==> config.mk <==
export PLATFORM = ihp-sg13g2
export DESIGN_NAME = instr_fetch_unit
export DESIGN_NICKNAME = d
export VERILOG_FILES = /design/src/rtl/instr_fetch_unit.sv
export SDC_FILE = /design/constraint.sdc
export NUM_CORES = 1
export LEC_CHECK = 0
export ABC_CLOCK_PERIOD_IN_PS = 2500
export BUFFER_PORTS_ARGS = -buffer_cell sg13g2_buf_2
export CAP_MARGIN = 20
export CORE_MARGIN = 18
export CORE_UTILIZATION = 28
export DETAILED_ROUTE_END_ITERATION = 10
export MAX_ROUTING_LAYER = Metal4
export PLACE_DENSITY = 0.58
export SLEW_MARGIN = 25
export SYNTH_ARGS = -nofsm -noshare
export SYNTH_HDL_FRONTEND = slang
export SYNTH_SLANG_ARGS = --single-unit
==> constraint.sdc <==
create_clock -name i_clk -period 2.5 [get_ports i_clk]
set_input_delay 0.375 -clock i_clk [delete_from_list [all_inputs] [get_ports i_clk]]
set_output_delay 0.375 -clock i_clk [all_outputs]
set_load 0.005 [all_outputs]
==> src/rtl/instr_fetch_unit.sv <==
// Instruction fetch sequencer: owns the PC, runs the imem req/ack handshake,
// presents one instruction at a time and computes seq/branch/jump targets.
//
// state   | meaning
// --------+-----------------------------------------------------------
// S_FLUSH | one idle cycle after reset, imem_req low, ack ignored
// S_FETCH | imem_req high at pc, waiting for ack, timeout counting
// S_ISSUE | instr valid for decode, held while stalled
// S_ERR   | fetch timed out, sticky until reset
module instr_fetch_unit #(
  parameter logic [31:0] RESET_PC = 32'h0000_0000,
  parameter int          TIMEOUT  = 16
) (
  input  logic        i_clk,
  input  logic        i_reset,
  output logic        o_imem_req,
  output logic [31:0] o_imem_addr,
  input  logic        i_imem_ack,
  input  logic [31:0] i_imem_rdata,
  input  logic [1:0]  i_pcsrc,
  input  logic        i_stall,
  output logic [31:0] o_instr,
  output logic [5:0]  o_opcode,
  output logic [31:0] o_pc,
  output logic [31:0] o_pc_plus4,
  output logic        o_instr_valid,
  output logic        o_fetch_err
);

  typedef enum logic [1:0] {S_FLUSH, S_FETCH, S_ISSUE, S_ERR} state_t;

  // Last no-ack cycle count before declaring a timeout.
  localparam logic [7:0] TIMEOUT_LAST = 8'(TIMEOUT - 1);

  state_t      r_state, w_state_nxt;
  logic [31:0] r_pc, w_pc_nxt;
  logic [31:0] r_instr, w_instr_nxt;
  logic [7:0]  r_cnt, w_cnt_nxt;
  logic        r_err, w_err_nxt;

  logic [31:0] w_pc_plus4;
  logic [31:0] w_br_target;
  logic [31:0] w_jmp_target;
  logic        w_ack_take;

  assign w_pc_plus4   = r_pc + 32'd4;
  assign w_br_target  = w_pc_plus4 + {{14{r_instr[15]}}, r_instr[15:0], 2'b00};
  assign w_jmp_target = {w_pc_plus4[31:28], r_instr[25:0], 2'b00};

  assign o_imem_req    = (r_state == S_FETCH);
  assign o_instr_valid = (r_state == S_ISSUE);
  assign o_imem_addr   = r_pc;
  assign o_pc          = r_pc;
  assign o_pc_plus4    = w_pc_plus4;
  assign o_instr       = r_instr;
  assign o_opcode      = r_instr[31:26];
  assign o_fetch_err   = r_err;

  // Data is only accepted while a request is actually outstanding.
  assign w_ack_take = o_imem_req && i_imem_ack;

  // State and datapath registers with synchronous active-low reset.
  always_ff @(posedge i_clk) begin
    if (!i_reset) begin
      r_state <= S_FLUSH;
      r_pc    <= RESET_PC;
      r_instr <= 32'h0;
      r_cnt   <= 8'h0;
      r_err   <= 1'b0;
    end else begin
      r_state <= w_state_nxt;
      r_pc    <= w_pc_nxt;
      r_instr <= w_instr_nxt;
      r_cnt   <= w_cnt_nxt;
      r_err   <= w_err_nxt;
    end
  end

  // Next-state, PC selection, capture and timeout logic.
  always_comb begin
    w_state_nxt = r_state;
    w_pc_nxt    = r_pc;
    w_instr_nxt = r_instr;
    w_cnt_nxt   = r_cnt;
    w_err_nxt   = r_err;
    case (r_state)
      S_FLUSH: begin
        w_cnt_nxt   = 8'h0;
        w_state_nxt = S_FETCH;
      end
      S_FETCH: begin
        if (w_ack_take) begin
          w_instr_nxt = i_imem_rdata;
          w_cnt_nxt   = 8'h0;
          w_state_nxt = S_ISSUE;
        end else if (r_cnt >= TIMEOUT_LAST) begin
          w_err_nxt   = 1'b1;
          w_state_nxt = S_ERR;
        end else begin
          w_cnt_nxt = r_cnt + 8'd1;
        end
      end
      S_ISSUE: begin
        w_cnt_nxt = 8'h0;
        if (!i_stall) begin
          case (i_pcsrc)
            2'b01:   w_pc_nxt = w_br_target;
            2'b10:   w_pc_nxt = w_jmp_target;
            default: w_pc_nxt = w_pc_plus4;
          endcase
          w_state_nxt = S_FETCH;
        end
      end
      S_ERR: begin
        w_err_nxt = 1'b1;
      end
      default: begin
        w_state_nxt = S_FLUSH;
      end
    endcase
  end

endmodule

==> run metrics, run 1 <==
outcome finished with violations; failing checks fanout limit; final setup fails 0; number of global-route vias before repair between 7000 and 8000; CP Launch Point o_imem_addr[5]; Rel. slew slack approximately 80%; Antenna Nets Post-Route 0; Area Overhead vs Synth 25.62%; synthesized instance count 949; Total Routing Usage GR between 10% and 20%; pwr/cell area 217.9 nW/um2; main flop type after synthesis dfrbpq_1; Rows 55; # Taps 0; worst hold path type input pin to register; reg-to-reg startpoint o_imem_addr[5]; synthesized cell area 12390 um2; Tot Pwr approximately 3.4 mW; slowest cell on the critical path dfrbpq_2; # IOs 175; Num Clock Sinks 73; max_cap viols 0; initial antenna violation count 0; Largest stage delay, worst path roughly 0.19 ns; GPL Wtd Cong 0.6944; share of cells above drive strength 1 19.65%; FF+latch area 3589 um2; Die ar. 60700 um2; grt ovf 0; most common cell after layout, fill and taps aside buf_2; Longest Clk Path Bufs 2; largest net degree at the start of global routing 17; Setup CP Type register to register; Hold Path Origin i_stall; # DRC 0; most frequent cells in the layout buf_2, buf_1, o21ai_1, nor2_1, tiehi; Avg WL per Cell 27.97 um; diode count 0; Lkg Pwr 1808 nW; Fill cells 2968; Die H 246.4 um; clock skew 0.004051 ns; max-fanout violation count 1; root cell of the clock tree buf_8; die width 246.4 um; vias per cell 5.866; Worst setup EP type register; dpl ws 0.01241 ns; Yosys reg bits 73; Most Frequent Cell on Critical Path mux2_1; final wirelength 35.44 mm; Critical Path Start Type register; Num CTS Buffers 17; Worst EP required around 2.7 ns; max-slew violation count 0; clock period minus worst slack 2.444 ns; FMAX 409.1 MHz; Critical Path AT 2.63 ns; post-synthesis sequential area ratio 28.86%; Syn. warnings 1; critical-path cell list nand4_1 -> buf_2 -> nor3_2 -> and3_1 -> nor4_1 -> a221oi_1 -> buf_2 -> a221oi_1 -> buf_1 -> nor4_2 -> a21o_2 -> nand2_2 -> mux2_1 -> mux2_1 -> mux2_1; routed vias between 7000 and 8000; Worst Tran Pin Value 0.5022 ns; CTS tree built; Final Hold Viols 0; post-synth cell types 41; final net count 1300; I/O Buffers about 170; Final WS setup approximately 0.056 ns; Critical path buffers and inverters 3; RSZ-0062 raised after global routing true; Mean Syn Cell Area approximately 13 um2; Iteration-0 DRC Markers 516; first-pass GRT wire length 52.32 mm; Detailed Place HPWL 28.25 mm; Initial Util 28.42%; clock latency on the worst-skew pair about 0.3 ns; router iterations before antenna repair 4; final core occ 35.70%; number of H-tree levels 4; core area 43610 um2; period utilisation layout 97.77%; area of the multi-input gates about 7400 um2; clock transition at the registers of the reported paths 0.03 ns; CP delay by family, top simple AND/OR/NAND/NOR gates; peak supply drop 14.86 mV; worst-path maximum fanout 8
-- cells in the mapped netlist (all sizes together) (18+ instances only) --
library cell	count	area share (%)
nor4	18	2.0
dfrbpq	73	29
nor3	33	2.6
o21ai	78	5.7
nand2b	22	1.6
a22oi	26	2.3
a21oi	70	5.3
nand3	29	2.1
a21o	22	2.3
nor2	78	4.6
mux2	60	8.8
nand2	76	4.5
buf	129	9.6
a221oi	27	3.2
xnor2	21	2.5
inv	51	2.3
and2	58	4.3
-- per-layer routing --
layer / GRT usage, % / part of all wire [%] / vias up / wire length [um]
Metal4: 0.07149 / 3.4 / 0 / 1195
Metal2: 18.28 / 51 / 3378 / 18030
Metal1: - / - / 3867 / -
Metal3: 12.52 / 46 / 187 / 16220
Metal5: - / 0 / - / 0
-- report_power, final --
| part | internal, mW | switching [mW] |
|---|---|---|
| combinational | 0.142 | 0.182 |
| clock | 0.966 | 0.449 |
| sequential | 1.63 | 0.0255 |
| total | 2.73 | 0.656 |
-- state kept, by name (all words and copies together) (netlist names) --
name,flops
r_cnt,8
r_state,2
o_imem_addr,30
o_fetch_err,1
o_instr,32
-- worst reg2reg max path, stage by stage (launching register included) --
cell	delay, ns
dfrbpq_2	0.19
nand4_1	0.16
buf_2	0.16
nor3_2	0.17
and3_1	0.17
nor4_1	0.04
a221oi_1	0.17
buf_2	0.15
a221oi_1	0.07
buf_1	0.10
nor4_2	0.18
a21o_2	0.18
nand2_2	0.12
mux2_1	0.18
mux2_1	0.16
mux2_1	0.13
-- cells by family after synthesis --
group,count (synthesis),synth area share [%]
DFF,73,28.86
muxes,60,8.815
and+or+nand+nor,379,27.95
AOI/OAI and AO/OA,223,18.69
xor gates and xnor gates,32,3.748
other,2,0.1171
buffers and inverters,180,11.82
-- worst paths after layout --
check	end	slack, ns	depth (start not counted)
worst max-delay path	o_imem_addr[31]	0.06	15
worst min-delay path	r_state[0]	0.25	2
worst max register to register	o_imem_addr[31]	0.06	15
worst min register to register	r_cnt[7]	0.28	2
-- timing repair --
item | in CTS | in global routing
resized for setup | 4 | 35
pin swaps | 4 | 33
hold buffers | 0 | 0
endpoints found under the setup margin | 8 | 29
setup buffers | 2 | 34
-- area by class of cell --
cell class / count / area share (%)
Multi-Input combinational cell: 694 / 47.65
Sequential cell: 73 / 23.05
Timing Repair Buffer: 346 / 18.75
Clock buffer: 17 / 4.814
Tie cell: 79 / 3.683
Inverter: 51 / 1.807
Clock inverter: 7 / 0.2448
-- through the flow --
stage | TNS, ns | cells | hold WS, ns | cell area [um2]
after detailed placement | 0 | 1208 | 0.2794 | 14360
after global placement | 0 | 1208 | 0.2769 | 14360
final | 0 | 1267 | 0.2536 | 15570
after CTS | 0 | 1234 | 0.2277 | 15170
after global routing | -1.122 | 1267 | 0.2197 | 15570
after floorplan | 0 | 1026 | 0.2612 | 12950
Power figures use the tool's default switching activity.
==> inputs of run 2 (changes only) <==
Settings changed: CELL_PAD_IN_SITES_DETAIL_PLACEMENT set to 1, CELL_PAD_IN_SITES_GLOBAL_PLACEMENT set to 1, CORE_MARGIN 18 to not set, PLACE_DENSITY 0.58 to 0.59.
==> run 2 against run 1 <==
  * The run still ends with fanout limit unresolved
  * First-iteration DRC count down 19%
  * Largest cell class unchanged
  * Via count down 0.22%
  * Total power up 0.55%
==> run metrics, run 2 (synthesis results as in run 1) <==
peak supply drop 14.37 mV (-3.3%); most frequent cells in the layout buf_2, buf_1, o21ai_1, nor2_1, tiehi; max-fanout violation count 1 (unchanged); Final Hold Viols 0 (unchanged); clock transition at the registers of the reported paths 0.03 ns (about the same); filler-free cell count of the finished design 1288 (+1.7%); grt ovf 0 (unchanged); router iterations before antenna repair 5 (+1); Worst setup EP type register; # Taps 0 (unchanged); Die H 245.4 um (-0.41%); root cell of the clock tree buf_8; Area Overhead vs Synth 27.79%; WL Metal2 20.03 mm (+11%); routed vias 7416 (-0.22%); Critical Path AT 2.68 ns (+0.05 ns); Iteration-0 DRC Markers 418 (-19%); most common cell after layout, fill and taps aside buf_2; pwr/cell area 215.4 nW/um2 (-1.2%); FMAX 401.4 MHz (-1.9%); failing checks fanout limit; diode count 0 (unchanged); outcome finished with violations; largest net degree at the start of global routing 17 (unchanged); vias per cell 5.758 (-1.8%); max-slew violation count 0 (unchanged); Avg WL per Cell 29.25 um (+4.6%); clock skew 0.005051 ns (+0.0009996 ns); Detailed Place HPWL 30.03 mm (+6.3%); Initial Util 28.42% (unchanged); Critical Path Start Type register; worst hold path type input pin to register; number of H-tree levels 4 (unchanged); Worst Tran Pin Value 0.4419 ns (-0.06035 ns); worst hold slack 0.2479 ns (-0.005683 ns); share of cells above drive strength 1 20.50% (+0.84 points); Worst EP required 2.69 ns (about the same); # IOs 175 (unchanged); number of global-route vias before repair 7745 (+6.1%); worst-path maximum fanout 7 (-1); core area 43610 um2 (unchanged); placed insts 1219 (+0.91%); first-pass GRT wire length 56.12 mm (+7.3%); die width 245.4 um (-0.41%); RSZ-0062 raised after global routing true; final wirelength 37.67 mm (+6.3%); final net count 1321 (+1.6%); max reg flops 32 (unchanged); Rows 55 (unchanged); initial antenna violation count 0 (unchanged); Rel. slew slack 82.38% (+2.4 points); Tot Pwr 3.411 mW (+0.55%); clock period minus worst slack 2.491 ns (+0.04708 ns); Num CTS Buffers 17 (unchanged); Antenna Nets Post-Route 0 (unchanged); GPL Wtd Cong 0.6747 (-2.8%); # DRC 0 (unchanged); register-to-register setup slack 0.009 ns (-0.05 ns); Metal3 WL post-DR 16.72 mm (+3.1%); Setup CP Type register to register; Longest Clk Path Bufs 2 (unchanged); I/O Buffers 168 (unchanged); clock latency on the worst-skew pair 0.30 ns (about the same); final setup TNS 0 ns (unchanged); WL Metal4 918 um (-23%); period utilisation layout 99.65% (+1.9 points); Die ar. 60210 um2 (-0.81%); Num Clock Sinks 73 (unchanged); final setup fails 0 (unchanged); Lkg Pwr 1695 nW (-6.3%); max_cap viols 0 (unchanged); Hold Buf Count CTS 0 (unchanged); CTS tree built; Total Routing Usage GR 11.24% (+0.76 points)
-- run 2: cell types whose count changed in the layout (fill, tap and decap cells not counted), sizes merged --
cell  change
buf      +21
-- run 2: per-layer routing --
layer   vias up  share of wire, %  track usage [%]
Metal1     3915                 -                -
Metal2     3370                53            19.95
Metal3      131                44            13.04
Metal4        0               2.4           0.2232
Metal5        -                 0                -
-- run 2: repair_timing --
| item | CTS | global route |
|---|---|---|
| gates resized for setup | 5 | 45 |
| gates cloned | 0 | 0 |
| endpoints found under the setup margin | 26 | 32 |
| setup buffers | 5 | 42 |
| pin swaps | 8 | 40 |
-- run 2: final timing paths --
| kind | start | to | cells past startpoint |
|---|---|---|---|
| setup / recovery | o_imem_addr[2] | o_imem_addr[17] | 16 |
| setup reg to reg | o_imem_addr[2] | o_imem_addr[17] | 16 |
| hold / removal | i_stall | r_state[0] | 2 |
| hold reg to reg | o_fetch_err | o_fetch_err | 2 |
-- run 2: layout make-up --
type                    instances  area, um2
clock buffers                  17      749.3
fillers                      3295      27770
clock inverters                 7      38.10
tie cells                      79      573.4
multi-input cells             694       7452
repair buffers                367       3159
flip-flops and latches         73       3585
inverters                      51      279.4
-- run 2: report_power, final --
group	internal (mW)	switching, mW
clock network	0.967	0.462
logic	0.144	0.184
registers	1.63	0.0265
total	2.74	0.673
-- run 2: stage by stage --
step                setup WS, ns  util [%]  area, um2
finish                  0.008714     36.31      15840
detailed placement       -0.1542     33.12      14440
global route             -0.2025     36.31      15840
global placement         -0.1514     33.12      14440
floorplan                0.07756         -      12950
CTS                     0.009045     35.03      15280
-- run 2: worst max-delay path, stage by stage, from the launching register on --
cell      delay, ns
dfrbpq_2       0.19
nand4_1        0.14
buf_2          0.13
buf_1          0.08
nor3_2         0.08
buf_2          0.12
a221oi_1       0.10
nand2b_1       0.13
a221oi_1       0.16
buf_4          0.15
nor4_2         0.05
or4_1          0.26
a21oi_2        0.20
mux2_1         0.21
a221oi_1       0.15
o21ai_1        0.10
a21o_1         0.13
==> inputs of run 3 (changes only) <==
Settings changed: CORE_MARGIN set to 25.
==> run 3 against run 2 <==
  * The run ends with fanout limit, setup timing unresolved
  * Hold slack better by 0.014 ns
  * Utilization about the same
  * Count of clock-buffer cells in the layout unchanged
  * Highest routed layer unchanged
==> run metrics, run 3 (synthesis results as in run 1) <==
Die H 260.4 um (+6.1%); Final WS setup -0.03877 ns (-0.04748 ns); Area after DPL 14490 um2 (+0.33%); die width 260.4 um (+6.1%); Num Clock Sinks 73 (unchanged); Most Frequent Cell on Critical Path buf_2; max reg flops 32 (unchanged); max-fanout violation count 1 (unchanged); Longest Clk Path Bufs 2 (unchanged); max_cap viols 0 (unchanged); FF+latch area 3585 um2 (unchanged); number of global-route vias before repair 7834 (+1.1%); final setup fails 9 (+9); Avg WL per Cell 31.10 um (+6.3%); area of the multi-input gates 7457 um2 (about the same); final setup TNS -0.2154 ns (-0.2154 ns); I/O Buffers 168 (unchanged); clock latency on the worst-skew pair 0.30 ns (about the same); # IOs 175 (unchanged); Worst setup EP type register; worst hold path type input pin to register; final net count 1310 (-0.83%); # DRC 0 (unchanged); Worst Tran Pin Value 0.5722 ns (+0.1303 ns); pwr/cell area 215.3 nW/um2 (about the same); dpl ws -0.1484 ns (+0.005838 ns); number of H-tree levels 4 (unchanged); worst-path maximum fanout 8 (+1); GPL Wtd Cong 0.6531 (-3.2%); root cell of the clock tree buf_8; Tot Pwr 3.407 mW (-0.11%); first-pass GRT wire length 58.32 mm (+3.9%); routed vias 7423 (+0.094%); Critical Path AT 2.72 ns (+0.04 ns); Rows 55 (unchanged); grt ovf 0 (unchanged); vias per cell 5.813 (+0.96%); Worst EP required 2.68 ns (about the same); max-slew violation count 0 (unchanged); CP delay by family, top simple AND/OR/NAND/NOR gates; final wirelength 39.71 mm (+5.4%); Lkg Pwr 1695 nW (about the same); Iteration-0 DRC Markers 379 (-9.3%); Critical Path Start Type register; register-to-register setup slack -0.04 ns (-0.05 ns); Area Overhead vs Synth 27.72% (about the same); Total Routing Usage GR 10.41% (-0.83 points); Critical path buffers and inverters 4 (unchanged); share of cells above drive strength 1 21.53% (+1.0 points); diode count 0 (unchanged); most frequent cells in the layout buf_2, buf_1, o21ai_1, nor2_1, tiehi; # Taps 0 (unchanged); Detailed Place HPWL 32.25 mm (+7.4%); Antenna Nets Post-Route 0 (unchanged); Final Hold Viols 0 (unchanged); clock skew 0.004594 ns (-0.0004573 ns); Rel. slew slack 77.18% (-5.2 points); Setup CP Type register to register; Fill cells 3313 (+0.55%); router iterations before antenna repair 4 (-1); Initial Util 28.42% (unchanged); RSZ-0062 raised after global routing true; Num CTS Buffers 17 (unchanged); initial antenna violation count 0 (unchanged); core area 43610 um2 (unchanged); Largest stage delay, worst path 0.29 ns (+0.03 ns); most common cell after layout, fill and taps aside buf_2; Die ar. 67800 um2 (+13%); peak supply drop 4.113 mV (-71%); clock period minus worst slack 2.539 ns (+0.04748 ns); outcome finished with violations; clock transition at the registers of the reported paths 0.03 ns (about the same); largest net degree at the start of global routing 17 (unchanged); period utilisation layout 101.6% (+1.9 points); final core occ 36.29% (about the same); critical-path cell list buf_4 -> and4_2 -> nand2_2 -> a221oi_1 -> nand4_1 -> buf_2 -> a221oi_1 -> buf_2 -> nor4_2 -> or4_1 -> a21oi_2 -> buf_2 -> mux2_1 -> mux2_1 -> a21oi_2 -> nor2_2; failing checks fanout limit, setup timing; FMAX 393.9 MHz (-1.9%); CTS tree built; Final Cell Area 15830 um2 (about the same); slowest cell on the critical path or4_1
[run 3: changes by cell type in the layout (fill, tap and decap cells not counted), sizes merged]
cell  before  now
buf      384  373
[run 3: final timing paths]
check                                    start              end  cells past startpoint
worst max-delay path            o_imem_addr[3]  o_imem_addr[18]                     16
worst min-delay path                   i_stall       r_state[0]                      2
worst max register to register  o_imem_addr[3]  o_imem_addr[18]                     16
worst min register to register        r_cnt[7]         r_cnt[7]                      2
[run 3: layout make-up]
type | count | area share (%)
Multi-Input combinational cell | 694 | 47.12
Sequential cell | 73 | 22.65
Timing Repair Buffer | 356 | 19.84
Clock buffer | 17 | 4.735
Tie cell | 79 | 3.623
Inverter | 51 | 1.788
Clock inverter | 7 | 0.2407
[run 3: through the flow]
step | instances | hold slack (ns)
final | 1277 | 0.2621
after global routing | 1277 | 0.2403
after CTS | 1253 | 0.2361
after detailed placement | 1221 | 0.2815
after global placement | 1221 | 0.2759
after floorplan | 1026 | 0.2612
[run 3: what timing repair did]
| item | CTS | global route |
|---|---|---|
| setup buffers | 9 | 24 |
| endpoints found under the hold margin | 0 | 0 |
| resized for setup | 10 | 48 |
| pin swaps | 16 | 41 |
| setup endpoints to repair | 26 | 32 |
| hold buffers | 0 | 0 |
[run 3: power breakdown]
| part | switching [mW] | internal, mW | total [mW] |
|---|---|---|---|
| registers | 0.0262 | 1.63 | 1.65 |
| clock network | 0.450 | 0.966 | 1.42 |
| logic | 0.189 | 0.148 | 0.338 |
| total | 0.665 | 2.74 | 3.41 |
[run 3: per-layer routing]
layer   vias to the layer above  global-route usage (%)  wire (um)  share of wire [%]
Metal1                     3885                       -          -                  -
Metal2                     3442                   18.30      21410                 54
Metal3                       96                   12.37      17670                 44
Metal4                        0                 0.03147        641                1.6
Metal5                        -                       -          0                  0
